==> src/rtl/fu_issue_sched_pkg.sv <==
// Shared types and default latencies for the functional-unit issue scheduler.
package fu_issue_sched_pkg;

   typedef enum logic {FU_SEL_ALU, FU_SEL_LS} fu_sel_t;

   localparam int FU_ALU_LAT   = 1;
   localparam int FU_LS_LAT    = 2;
   localparam int ROB_IDX_SIZE = 5;

endpackage

==> src/rtl/fu_issue_sched_wb_slot_tracker.sv <==
// Writeback-slot reservation pipeline: a shifting occupancy vector plus the ROB
// index riding along with each occupied slot.
module fu_issue_sched_wb_slot_tracker #(
   parameter int DEPTH  = 2,
   parameter int IDX_W  = 5,
   parameter int SLOT_W = (DEPTH > 1) ? $clog2(DEPTH) : 1
) (
   input  logic              clk,
   input  logic              rst_n,
   input  logic              set,
   input  logic [SLOT_W-1:0] set_slot,
   input  logic [IDX_W-1:0]  set_idx,
   input  logic              flush,
   output logic [DEPTH-1:0]  slot_free,
   output logic              done,
   output logic [IDX_W-1:0]  idx
);

   logic [DEPTH-1:0]            resv;
   logic [DEPTH-1:0]            resv_next;
   logic [DEPTH-1:0][IDX_W-1:0] tag;
   logic [DEPTH-1:0][IDX_W-1:0] tag_next;

   // slot_free[k]: a set into slot k at the coming edge would not collide
   // with an already reserved writeback shifting down into that slot.
   assign slot_free = ~(resv >> 1);
   assign done      = resv[0];
   assign idx       = tag[0];

   always_comb begin
      resv_next = resv >> 1;
      tag_next  = '0;
      for (int k = 0; k < DEPTH - 1; k++) begin
         tag_next[k] = tag[k+1];
      end
      if (set) begin
         resv_next[set_slot] = 1'b1;
         tag_next[set_slot]  = set_idx;
      end
      if (flush) begin
         resv_next = '0;
      end
   end

   always_ff @(posedge clk or negedge rst_n) begin
      if (!rst_n) begin
         resv <= '0;
         tag  <= '0;
      end else begin
         resv <= resv_next;
         tag  <= tag_next;
      end
   end

endmodule

==> src/rtl/fu_issue_sched.sv <==
// Issue arbiter between the ALU and LS reservation stations; guarantees the
// single ROB writeback bus is never claimed by both units in the same cycle.
module fu_issue_sched
   import fu_issue_sched_pkg::*;
#(
   parameter int ALU_LAT   = FU_ALU_LAT,
   parameter int LS_LAT    = FU_LS_LAT,
   parameter int ROB_IDX_W = ROB_IDX_SIZE
) (
   input  logic                 in_clk,
   input  logic                 in_rst_n,
   input  logic                 in_rs_alu_req,
   input  logic [ROB_IDX_W-1:0] in_rs_alu_rob_idx,
   input  logic                 in_rs_ls_req,
   input  logic [ROB_IDX_W-1:0] in_rs_ls_rob_idx,
   input  logic                 in_flush,
   output logic                 out_rs_alu_grant,
   output logic                 out_rs_ls_grant,
   output logic                 out_rob_done,
   output logic [ROB_IDX_W-1:0] out_rob_dst_rob_index
);

   localparam int MAX_LAT = (ALU_LAT > LS_LAT) ? ALU_LAT : LS_LAT;
   localparam int SLOT_W  = (MAX_LAT > 1) ? $clog2(MAX_LAT) : 1;

   fu_sel_t              ptr;
   logic [MAX_LAT-1:0]   slot_free;
   logic                 alu_ok;
   logic                 ls_ok;
   logic                 grant_alu;
   logic                 grant_ls;
   logic                 set;
   logic [SLOT_W-1:0]    set_slot;
   logic [ROB_IDX_W-1:0] set_idx;

   assign alu_ok = slot_free[ALU_LAT-1];
   assign ls_ok  = slot_free[LS_LAT-1];

   // A favoured unit that is blocked yields a bubble rather than the other
   // unit, so a long-latency unit cannot be starved by a short one.
   always_comb begin
      grant_alu = 1'b0;
      grant_ls  = 1'b0;
      if (in_rst_n && !in_flush) begin
         if (ptr == FU_SEL_ALU) begin
            if (in_rs_alu_req) grant_alu = alu_ok;
            else               grant_ls  = in_rs_ls_req && ls_ok;
         end else begin
            if (in_rs_ls_req)  grant_ls  = ls_ok;
            else               grant_alu = in_rs_alu_req && alu_ok;
         end
      end
   end

   always_ff @(posedge in_clk or negedge in_rst_n) begin
      if (!in_rst_n) begin
         ptr <= FU_SEL_ALU;
      end else if (grant_alu && in_rs_ls_req) begin
         ptr <= FU_SEL_LS;
      end else if (grant_ls && in_rs_alu_req) begin
         ptr <= FU_SEL_ALU;
      end
   end

   assign set      = grant_alu | grant_ls;
   assign set_slot = grant_alu ? SLOT_W'(ALU_LAT - 1) : SLOT_W'(LS_LAT - 1);
   assign set_idx  = grant_alu ? in_rs_alu_rob_idx : in_rs_ls_rob_idx;

   fu_issue_sched_wb_slot_tracker #(
      .DEPTH  (MAX_LAT),
      .IDX_W  (ROB_IDX_W),
      .SLOT_W (SLOT_W)
   ) u_wb_slot_tracker (
      .clk       (in_clk),
      .rst_n     (in_rst_n),
      .set       (set),
      .set_slot  (set_slot),
      .set_idx   (set_idx),
      .flush     (in_flush),
      .slot_free (slot_free),
      .done      (out_rob_done),
      .idx       (out_rob_dst_rob_index)
   );

   assign out_rs_alu_grant = grant_alu;
   assign out_rs_ls_grant  = grant_ls;

endmodule

==> config.mk <==
export PLATFORM = asap7
export DESIGN_NAME = fu_issue_sched
export DESIGN_NICKNAME = d
export VERILOG_FILES = /design/src/rtl/fu_issue_sched_pkg.sv /design/src/rtl/fu_issue_sched_wb_slot_tracker.sv /design/src/rtl/fu_issue_sched.sv
export SDC_FILE = /design/constraint.sdc
export NUM_CORES = 1
export LEC_CHECK = 0
export BUFFER_PORTS_ARGS = -buffer_cell BUFx2_ASAP7_75t_R
export CELL_PAD_IN_SITES_DETAIL_PLACEMENT = 2
export CELL_PAD_IN_SITES_GLOBAL_PLACEMENT = 2
export CORE_MARGIN = 1.2
export CORE_UTILIZATION = 31
export CORNER = BC
export DETAILED_ROUTE_END_ITERATION = 8
export PLACE_DENSITY = 0.76
export SLEW_MARGIN = 20
export SYNTH_ARGS = -nofsm -noshare
export SYNTH_HDL_FRONTEND = slang
export SYNTH_SLANG_ARGS = --single-unit
==> constraint.sdc <==
# times in ps, capacitances in fF
create_clock -name in_clk -period 193 [get_ports in_clk]
set_clock_uncertainty 10 [all_clocks]
set_input_delay 19.3 -clock in_clk [delete_from_list [all_inputs] [get_ports in_clk]]
set_output_delay 19.3 -clock in_clk [all_outputs]
set_load 5 [all_outputs]
== Word level (Yosys, flattened, before mapping) ==
Cells that the tools add are included.
Word-level totals
  logic and storage cells: 37
  register bits: 13
  output and inout bits: 8
  input bits: 15
Operators by class
  reductions and logical operators: 8
  magnitude comparators: 2
  multiplexer cells: 20
  bitwise operators: 3
Operator list (count)
  $mux 1: 12
  $bwmux 10: 1
  $mux 10: 1
  $mux 5: 2
  $logic_and 1x1->1: 6
  $demux 5 s1: 1
  $mux 2: 2
  $lt 1x2->1 const B: 1
  $not 1->2: 1
  $or 1x2->2: 1
  $reduce_bool 2->1: 1
  $demux 1 s1: 1
  $ge 1x1->1 const B: 1
  $logic_not 1->1: 1
  $or 1x1->1: 1

== Longest topological paths before layout ==
Gate-level depths: netlist of run 1.
  depth after elaboration: 13
  depth in mapped cells: 5
  depth with buffers taken out: 4

== Cells and area by module ==
From an unflattened synthesis of run 1, not the netlist that was laid out.
Second synthesis, totals
  cells, all modules: 77
  area total of the unflattened synthesis: 10.235 µm²
Modules (own cells, without submodules)
  fu_issue_sched_wb_slot_tracker: sequential area each 4.549 µm², instances 1, area each 7.567 µm², cells an instance 52
  fu_issue_sched: sequential area each 0.379 µm², instances 1, area each 2.668 µm², cells an instance 25

== Least setup slack after synthesis of run 1 ==
No wires, ideal clock.
  kind: flip-flop to flip-flop
  start point: register ptr
  end point: register u_wb_slot_tracker.tag[5] in the netlist's numbering
  data arrival time: 121.6 ps
  buffers on the path: 1
  clock period less this slack: 146.2 ps
  slack: 46.8 ps
  required time: 168.4 ps
  stages on the path, launching flop included: 5
  library setup time: 14.6 ps
  cells stage by stage: DFFASRHQNx1 NAND2x1 AND4x2 BUFx3 AND2x2
RTL lines
  start, declared: RTL line fu_issue_sched.sv:26  | fu_sel_t ptr;
  start signal, assigned: RTL line fu_issue_sched.sv:57  | ptr <= FU_SEL_ALU;
  start signal, assigned: RTL line fu_issue_sched.sv:59  | ptr <= FU_SEL_LS;
  start signal, assigned: RTL line fu_issue_sched.sv:61  | ptr <= FU_SEL_ALU;
  end signal, assigned: RTL line fu_issue_sched_wb_slot_tracker.sv:51  | tag <= tag_next;
  end, declared: RTL line fu_issue_sched_wb_slot_tracker.sv:21  | logic [DEPTH-1:0][IDX_W-1:0] tag;

== Worst setup path after layout of run 1 ==
  start point: register ptr
  end point: output out_rs_ls_grant
Between the ends
  longest elaborated chain between the ends: 2
RTL lines
  $mux 1: RTL line fu_issue_sched.sv:45  | if (ptr == FU_SEL_ALU) begin
  $mux 1: RTL line fu_issue_sched.sv:44  | if (in_rst_n && !in_flush) begin
  end, declared: RTL line fu_issue_sched.sv:18  | output logic out_rs_ls_grant,
Every way passes these cells.

==> summary.txt, run 1 <==
Timing
  – Tcrit/Tclk final: 0.953
  – Final slew viol count: 0
  – Setup TNS Final: 0 ps
  – RSZ-0062 raised after global routing: false
  – Final hold violations: 0
  – Final setup fails: 0
  – Worst setup margin: between 9 and 10 ps
  – Max transition margin: 0.832
  – Slew @ Worst Pin: 53.8 ps
  – Fmax: 5440 MHz
  – Final min period: 184 ps

Drt
  – Avg Vias per Cell: 4.53
  – Detailed Routing Iterations Pass 1: 2
  – DR vias: 684
  – M3 WL: 123 microns
  – Drc violations: 0
  – Avg WL per Cell: about 1.5 microns
  – DR top layer: M5
  – Drt total wl: 223 microns
  – M2 Wirelength: 68 microns
  – Number of DRC markers in iteration 0: 10
  – Final ANT Viol Nets: 0
  – M4 wire length: between 15 and 20 microns

Pwr
  – Gate power share: 0.275
  – PwrDens: 17400 nW/um^2
  – Internal Power: 0.162 mW
  – Peak supply drop: 5.98 mV
  – Net Sw Frac: 0.307
  – Leak Pwr: 6.15 nW
  – Reg power frac: 0.327
  – Psw: roughly 0.07 mW
  – Clock network fraction of design power: 0.397

Synth
  – Yosys Warn Count: 1
  – Post-Syn Area: 8.53 sq um
  – Yosys reg bits: 13
  – Syn_area_per_cell: between 0.1 and 0.15 sq um
  – Cell variety after synth: 17
  – Cells after Synth: just under 60
  – Post-synthesis sequential area ratio: 0.578

CTS
  – CTS-repair resized insts: 0
  – CTS tree: built
  – Deepest clock path buffer count: 2
  – CTS Sinks: 13
  – Root Buffer: BUFx2
  – Skew-Pair Late Insertion Delay: 31 ps
  – H-tree levels: 1
  – Clock-pin slew on the worst setup and hold paths: 19 ps
  – Total CTS buffers: 3

Worst setup path
  – Required @ worst endpoint: 164 ps
  – Worst-path fanout max: 7
  – Crit start category: register
  – Critical Path Sink Type: output pin
  – CP max stage cell: DFFASRHQNx1
  – WP data arrival: between 150 and 200 ps
  – CP Class: register to output pin
  – Largest stage delay on the critical path: 51 ps
  – Crit-path cells: NAND2x1, AND4x2, BUFx2

Floorplan
  – Die Wd: 7.65 microns
  – Starting Density: 0.339
  – Die height: 7.65 microns
  – Core area: 25.2 sq um
  – I/O pin count: 23
  – Die ar.: 58.4 sq um
  – Num rows: 18

Place
  – DP HPWL: 129 microns
  – Dpl cell area: about 11 sq um
  – Setup WS pre-CTS: 37.0 ps
  – Number of I/O port buffers: 22
  – GPL Wtd Cong: 0.451

Run
  – Max cap viols: 0

Global routing
  – Vias in the first global route: about 740
  – First-pass GRT wire length: 357 microns
  – Largest net degree at the start of global routing: 15
  – Total GRT Usage: 0.0497
  – Grt total ovfl: 0

Outcome
  – Outcome: complete, no violations

Worst hold path
  – HP Class: primary input to register

Layout
  – Fraction of layout cells with a size suffix above 1: 0.565
  – # diodes: 0
  – Nets: around 130
  – Area delta synth->final: 57.6%
  – Cell area after layout: 13.4 sq um
## worst paths after layout
| kind | startpoint | end | slack [ps] | cells after the start |
|---|---|---|---|---|
| hold reg to reg | u_wb_slot_tracker.resv[1] | u_wb_slot_tracker.resv[0] | 34 | 1 |
| setup reg to reg | ptr | u_wb_slot_tracker.idx[1] | 47 | 4 |
| hold / removal | in_rs_alu_rob_idx[0] | u_wb_slot_tracker.idx[0] | 2 | 3 |
| max in group asynchronous | in_rst_n | u_wb_slot_tracker.tag[5] | 151 | 4 |
| setup / recovery | ptr | out_rs_ls_grant | 9 | 3 |
| min in group asynchronous | in_rst_n | u_wb_slot_tracker.idx[0] | 9 | 4 |
## synth_stat cells
| library cell | number | area, sq um |
|---|---|---|
| DFFASRHQNx1 | 13 | 4.93 |
| AND2x2 | 5 | 0.437 |
| NAND2x2 | 1 | 0.146 |
| NAND2x1 | 1 | 0.0875 |
| TIEHIx1 | 1 | 0.0437 |
| AO21x1 | 5 | 0.437 |
| AND4x1 | 1 | 0.102 |
| AND3x1 | 2 | 0.175 |
| BUFx3 | 1 | 0.0875 |
| BUFx6f | 1 | 0.146 |
| AND4x2 | 1 | 0.117 |
| INVx2 | 1 | 0.0583 |
| AOI21x1 | 2 | 0.233 |
| OA21x2 | 5 | 0.510 |
| BUFx2 | 5 | 0.365 |
| OR2x2 | 1 | 0.0875 |
| INVx1 | 13 | 0.569 |
## cells in the final DEF, fill, tap and decap left out
| master | Yosys | final |
|---|---|---|
| NAND2x2 | 1 | 1 |
| BUFx3 | 1 | 4 |
| BUFx12 | 0 | 1 |
| AND4x2 | 1 | 1 |
| NAND2x1 | 1 | 1 |
| AND4x1 | 1 | 1 |
| OA21x2 | 5 | 5 |
| BUFx2 | 5 | 46 |
| AO21x1 | 5 | 5 |
| AOI21x1 | 2 | 2 |
| AND3x1 | 2 | 2 |
| TIEHIx1 | 1 | 13 |
| INVx1 | 13 | 13 |
| DFFASRHQNx1 | 13 | 13 |
| OR2x2 | 1 | 1 |
| INVx2 | 1 | 1 |
| AND2x2 | 5 | 5 |
## cell families (layout without fill, tap and decap cells)
| group | after synthesis | in the layout | synth area share |
|---|---|---|---|
| buf+inv | 21 | 65 | 0.144 |
| other cells | 1 | 13 | 0.00513 |
| simple gates | 12 | 12 | 0.135 |
| compound gates | 12 | 12 | 0.138 |
| flops | 13 | 13 | 0.578 |
## routing by layer
layer | up-vias | global-route usage
M3 | 37 | 0.109
M7 | - | 0
M1 | 271 | -
M6 | 0 | 0
M5 | 0 | 0.0275
M4 | 15 | 0.0233
M2 | 361 | 0.0825
## state kept, by name, summed over array words and instances, names as in the netlist
| name | count |
|---|---|
| ptr | 1 |
| u_wb_slot_tracker.idx | 5 |
| u_wb_slot_tracker.resv | 2 |
| u_wb_slot_tracker.tag | 5 |
## power groups by stage
stage	Combinational, mW	Sequential [mW]	Clock (mW)
detailed placement	0.0442	0.0791	0
floorplan	0.0325	0.0786	0
global placement	0.0436	0.0788	0
global route	0.0676	0.0768	0.0980
finish	0.0642	0.0764	0.0927
CTS	0.0574	0.0760	0.0918
## metrics by stage
step	utilization	cells	power, mW	hold WS [ps]
after detailed placement	0.444	123	0.123	18.1
after floorplan	-	71	0.111	-7.60
after global routing	0.534	151	0.242	0.491
final	0.534	151	0.233	2.19
after CTS	0.524	148	0.225	0.0308
after global placement	0.444	123	0.122	17.8
## layout make-up
cell class / count / area (sq um)
Fill cell: 200 / 11.8
Sequential cell: 13 / 4.93
Timing Repair Buffer: 47 / 3.48
Multi-Input combinational cell: 24 / 2.33
Tap cell: 36 / 1.05
Inverter: 14 / 0.627
Tie cell: 13 / 0.569
Clock buffer: 4 / 0.452
## worst max-delay path, delay by kind of cell, from the launching register on
kind          cells  cell delay [ps]
buf+inv           1               23
flops             1               51
simple gates      2               46
## timing repair
| action | in CTS | in global routing |
|---|---|---|
| pin swaps | 0 | 1 |
| setup buffers | 1 | 2 |
| setup endpoints to repair | 1 | 1 |
| hold endpoints to repair | 25 | 1 |
| hold buffers | 20 | 1 |
Note: power is estimated with default switching activity, not from simulation.
==> run 2, diff against run 1 <==
- CELL_PAD_IN_SITES_DETAIL_PLACEMENT: 2 -> default
- CELL_PAD_IN_SITES_GLOBAL_PLACEMENT: 2 -> default
- CORE_UTILIZATION: 31 -> 48
- PLACE_DENSITY: 0.76 -> 0.75
==> run 2 against run 1 <==
Against the previous run: sequential power grew 0.8%; clock power shrank 35%; flip-flop and latch count is the same; hold slack lost 0.65 ps; non-clock buffer count down 2; global-route usage grew 0.23 points; utilization increased by 24 points; cell area down 3.7%.
==> summary.txt, run 2 (same netlist as run 1, synthesis figures left out) <==
Outcome
  – Outcome: complete, no violations

Global routing
  – Vias in the first global route: 679 (-7.7%)
  – First-pass GRT wire length: 266 microns (-25%)
  – Grt total ovfl: 0 (unchanged)
  – Total GRT Usage: 0.0519 (+0.00227)
  – Largest net degree at the start of global routing: 14 (-1)

Layout
  – Fillers: 71 (-65%)
  – Most common cell after layout, fill and taps aside: BUFx2
  – Nets: 129 (-1.5%)
  – Register area: 4.93 sq um (unchanged)
  – Fraction of layout cells with a size suffix above 1: 0.558 (-0.00770)
  – Util after Layout: 0.769 (+0.235)
  – # diodes: 0 (unchanged)
  – Final Instance Count excl. Fillers: 143 (-5.3%)
  – Area delta synth->final: 51.8%
  – Multi-input gate area: 2.33 sq um (unchanged)
  – Highest-count cells in the layout ignoring fill and taps: BUFx2 (46), INVx1 (13), DFFASRHQNx1 (13), TIEHIx1 (13)

Place
  – DP HPWL: 117 microns (-9.5%)
  – Placed cell count: 117 (-4.9%)
  – Setup WS pre-CTS: 37.2 ps (+0.185 ps)
  – Number of I/O port buffers: 22 (unchanged)
  – GPL Wtd Cong: 0.454 (+0.60%)

Timing
  – Worst setup margin: 8.03 ps (-1.05 ps)
  – Hold WS: 1.55 ps (-0.647 ps)
  – Slew @ Worst Pin: 50.9 ps (-2.96 ps)
  – RSZ-0062 raised after global routing: false
  – Final slew viol count: 0 (unchanged)
  – Setup TNS Final: 0 ps (unchanged)
  – Tcrit/Tclk final: 0.958 (+0.00546)
  – Final setup fails: 0 (unchanged)
  – Final hold violations: 0 (unchanged)
  – Final min period: 185 ps (+1.05 ps)
  – Fmax: 5410 MHz (-0.57%)
  – Max transition margin: 0.841 (+0.00926)

Worst setup path
  – Crit start category: register
  – Crit-path cells: OA21x2, NAND2x2, INVx1, BUFx2
  – Critical Path Sink Type: output pin
  – WP data arrival: 156 ps (about the same)
  – Worst-path fanout max: 7 (unchanged)
  – Required @ worst endpoint: 164 ps (about the same)
  – CP max stage cell: DFFASRHQNx1
  – Largest stage delay on the critical path: 53 ps (about the same)
  – CP Class: register to output pin

Floorplan
  – Die ar.: 43.8 sq um (-25%)
  – Core area: 16.8 sq um (-33%)
  – I/O pin count: 23 (unchanged)
  – Die Wd: 6.62 microns (-13%)
  – Num rows: 15 (-3)
  – Die height: 6.62 microns (-13%)
  – Starting Density: 0.506 (+0.168)

Drt
  – Final ANT Viol Nets: 0 (unchanged)
  – Drt total wl: 168 microns (-25%)
  – Number of DRC markers in iteration 0: 1 (-9)
  – Avg WL per Cell: 1.17 microns (-20%)
  – DR vias: 634 (-7.3%)
  – Detailed Routing Iterations Pass 1: 3 (+1)
  – Drc violations: 0 (unchanged)
  – Avg Vias per Cell: 4.43 (-2.1%)

Pwr
  – Leak Pwr: 5.84 nW (-4.9%)
  – PwrDens: 15200 nW/um^2 (-13%)
  – Peak supply drop: 3.67 mV (-39%)

CTS
  – CTS tree: built
  – CTS-repair resized insts: 0 (unchanged)
  – CTS Sinks: 13 (unchanged)
  – Total CTS buffers: 3 (unchanged)
  – Deepest clock path buffer count: 2 (unchanged)
  – H-tree levels: 1 (unchanged)
  – Root Buffer: BUFx2
  – Skew-Pair Late Insertion Delay: 31 ps (about the same)
  – Clock-pin slew on the worst setup and hold paths: 17 ps (-2 ps)

Run
  – Max cap viols: 0 (unchanged)

Worst hold path
  – HP Class: primary input to register
==> run 2: timing repair <==
action,in CTS,in global routing
setup buffers,0,2
setup endpoints to repair,0,1
hold endpoints to repair,25,5
hold buffers,16,4
==> run 2: power by group <==
part | leakage, nW | total [mW] | switching (mW) | internal, mW
Clock | 0.174 | 0.0606 | 0.0330 | 0.0275
Sequential | 1.35 | 0.0770 | 0.00460 | 0.0724
Combinational | 4.32 | 0.0590 | 0.0284 | 0.0306
==> run 2: path summary, 6_finish.rpt <==
kind,startpoint,to,slack (ps),cells past startpoint
hold / removal,in_rs_ls_rob_idx[0],u_wb_slot_tracker.tag[5],2,3
hold reg to reg,u_wb_slot_tracker.resv[1],u_wb_slot_tracker.resv[0],34,1
setup reg to reg,ptr,u_wb_slot_tracker.idx[4],45,4
min in group asynchronous,in_rst_n,u_wb_slot_tracker.idx[4],12,4
max in group asynchronous,in_rst_n,u_wb_slot_tracker.resv[1],148,4
setup / recovery,ptr,out_rs_alu_grant,8,4
==> run 2: final cells by class <==
type / instances / area share
Tap cell: 30 / 0.0676
Inverter: 14 / 0.0484
Tie cell: 13 / 0.0439
Multi-Input combinational cell: 24 / 0.180
Timing Repair Buffer: 45 / 0.257
Clock buffer: 4 / 0.0225
Sequential cell: 13 / 0.381
==> run 2: per-stage QoR <==
step           cell area (sq um)  total power, mW
6_report                    12.9            0.197
4_1_cts                     12.5            0.190
5_1_grt                     12.9            0.205
2_1_floorplan               9.05            0.111
3_5_place_dp                11.0            0.123
3_3_place_gp                11.0            0.122
==> run 2: critical path, delay by kind of cell (launching register included) <==
family                 cells  cell delay [ps]
DFF                        1               53
buffers and inverters      2               28
AOI/OAI and AO/OA          1               27
and+or+nand+nor            1               16
==> run 2: layer usage <==
| metal | track usage | part of all wire | wire, microns |
|---|---|---|---|
| M2 | 0.0680 | 0.26 | 44 |
| M3 | 0.113 | 0.51 | 85 |
| M4 | 0.0245 | 0.095 | 16 |
| M5 | 0.0514 | 0.13 | 21 |
| M6 | 0 | 0 | 0 |
| M7 | 0 | 0 | 0 |
==> run 3, diff against run 2 <==
- CORE_MARGIN: 1.2 -> default
- GPL_ROUTABILITY_DRIVEN: default -> 0
- TNS_END_PERCENT: default -> 50
==> run 3 against run 2 <==
Against the previous run: sequential share of layout area increased by 0.92 points; utilization decreased by 1.8 points; critical path type unchanged; critical endpoint unchanged; sequential power down 0.5%; first-iteration DRC count grew to 3.0 times the previous value.
==> summary.txt, run 3 (same netlist as run 1, synthesis figures left out) <==
Outcome
  – Outcome: complete, no violations

Timing
  – Hold WS: 1.23 ps (-0.313 ps)
  – Setup TNS Final: 0 ps (unchanged)
  – Tcrit/Tclk final: 0.969 (+0.0104)
  – Slew @ Worst Pin: 50.6 ps (-0.305 ps)
  – Max transition margin: 0.842 (+0.000953)
  – Final setup fails: 0 (unchanged)
  – Worst setup margin: 6.02 ps (-2.01 ps)
  – Final min period: 187 ps (+2.01 ps)
  – Final slew viol count: 0 (unchanged)
  – RSZ-0062 raised after global routing: false
  – Fmax: 5350 MHz (-1.1%)
  – Final hold violations: 0 (unchanged)

Pwr
  – Peak supply drop: 3.70 mV (+0.65%)
  – Tot Pwr: 0.191 mW (-2.7%)
  – Gate power share: 0.288 (-0.012)
  – Internal Power: 0.128 mW (-2.0%)
  – Leak Pwr: 5.62 nW (-3.8%)
  – Reg power frac: 0.400 (+0.008)
  – PwrDens: 15100 nW/um^2 (-0.31%)
  – Net Sw Frac: 0.332 (-0.00429)
  – Clock network fraction of design power: 0.312 (+0.004)
  – Psw: 0.0635 mW (-3.9%)

Global routing
  – Total GRT Usage: 0.0507 (-0.00121)
  – Grt total ovfl: 0 (unchanged)
  – First-pass GRT wire length: 229 microns (-14%)
  – Vias in the first global route: 616 (-9.3%)
  – Largest net degree at the start of global routing: 15 (+1)

Drt
  – Avg WL per Cell: 0.964 microns (-18%)
  – Number of DRC markers in iteration 0: 3 (+2)
  – Avg Vias per Cell: 4.26 (-3.9%)
  – Drt total wl: 134 microns (-20%)
  – DR vias: 592 (-6.6%)
  – Detailed Routing Iterations Pass 1: 3 (unchanged)
  – Drc violations: 0 (unchanged)
  – Final ANT Viol Nets: 0 (unchanged)

CTS
  – CTS-repair resized insts: 0 (unchanged)
  – H-tree levels: 1 (unchanged)
  – CTS Sinks: 13 (unchanged)
  – CTS tree: built
  – Skew-Pair Late Insertion Delay: 30 ps (about the same)
  – Root Buffer: BUFx2
  – Total CTS buffers: 3 (unchanged)
  – Clock-pin slew on the worst setup and hold paths: 17 ps (about the same)
  – Deepest clock path buffer count: 2 (unchanged)

Worst hold path
  – HP Class: primary input to register
  – Min-delay src: in_rs_ls_rob_idx[0]
  – Hold-critical path depth: 3 (unchanged)
  – Hold endpoint: u_wb_slot_tracker.tag[5]

Floorplan
  – Starting Density: 0.506 (unchanged)
  – Die height: 6.22 microns (-6.0%)
  – Die ar.: 38.6 sq um (-12%)
  – Die Wd: 6.22 microns (-6.0%)
  – I/O pin count: 23 (unchanged)
  – Core area: 16.8 sq um (unchanged)
  – Num rows: 15 (unchanged)

Worst setup path
  – Crit-path cells: OA21x2, NAND2x2, INVx1, BUFx2
  – Worst reg2reg startpoint: ptr
  – CP Class: register to output pin
  – WP data arrival: 158 ps (+2 ps)
  – Worst R2R Path Depth: 3 (-1)
  – Worst-path fanout max: 7 (unchanged)
  – Reg2Reg Setup Slack: 51 ps (+6 ps)
  – Largest stage delay on the critical path: 51 ps (about the same)
  – Critical Path Sink Type: output pin
  – Crit start category: register
  – CP max stage cell: DFFASRHQNx1
  – Required @ worst endpoint: 164 ps (about the same)
  – R2r endpoint: u_wb_slot_tracker.idx[3]

Layout
  – # diodes: 0 (unchanged)
  – Most common cell after layout, fill and taps aside: BUFx2
  – Final Instance Count excl. Fillers: 139 (-2.8%)
  – Area delta synth->final: 48.2%
  – Util after Layout: 0.751 (-0.0182)
  – Highest-count cells in the layout ignoring fill and taps: BUFx2 (43), INVx1 (13), DFFASRHQNx1 (13), TIEHIx1 (13)
  – Fraction of layout cells with a size suffix above 1: 0.541 (-0.0162)
  – Cell area after layout: 12.6 sq um (-2.4%)
  – Nets: 125 (-3.1%)

Run
  – Max cap viols: 0 (unchanged)

Place
  – Dpl cell area: 11.0 sq um (unchanged)
  – Setup WS pre-CTS: 39.0 ps (+1.83 ps)
  – Placed cell count: 117 (unchanged)
  – DP HPWL: 101 microns (-14%)
  – Number of I/O port buffers: 22 (unchanged)
run 3: changes by cell type in the layout (fill, tap and decap cells not counted), sizes merged:
cell	delta
BUF	-4
run 3: per-layer routing:
layer	routed length (microns)	track usage
M4	19	0.0351
M3	67	0.103
M6	0	0
M5	11	0.0372
M7	0	0
M2	35	0.0761
run 3: layout make-up:
type,count,area (sq um)
inverter,14,0.627
fill,87,4.20
sequential,13,4.93
multi-input combinational,24,2.33
tie,13,0.569
clock buffer,4,0.292
tap,30,0.875
timing repair buffer,41,3.02
run 3: critical path, delay by kind of cell (launching register included):
family / cells / cell delay (ps)
AO/OA/AOI/OAI: 1 / 30
buffers and inverters: 2 / 28
flip-flops: 1 / 51
AND/OR/NAND/NOR: 1 / 17
run 3: how the worst max path moves through the flow:
stage	slack, ps	cells after the start	endpoint	from
detailed placement	39	4	out_rs_alu_grant	ptr
CTS	4	4	out_rs_alu_grant	ptr
floorplan	47	4	u_wb_slot_tracker.tag[5]	ptr
global placement	40	4	out_rs_alu_grant	ptr
global route	2	4	out_rs_alu_grant	ptr
finish	6	4	out_rs_alu_grant	ptr
run 3: what timing repair did:
item / 4_1_cts / 5_1_grt
hold buffers: 15 / 2
hold endpoints to repair: 25 / 2
setup endpoints to repair: 0 / 1
setup buffers: 0 / 1
run 3: power by group through the flow:
| stage | Sequential [mW] | Clock (mW) | Combinational [mW] |
|---|---|---|---|
| floorplan | 0.0786 | 0 | 0.0325 |
| global placement | 0.0787 | 0 | 0.0434 |
| detailed placement | 0.0789 | 0 | 0.0436 |
| CTS | 0.0771 | 0.0597 | 0.0502 |
| global route | 0.0768 | 0.0629 | 0.0573 |
| finish | 0.0766 | 0.0597 | 0.0550 |
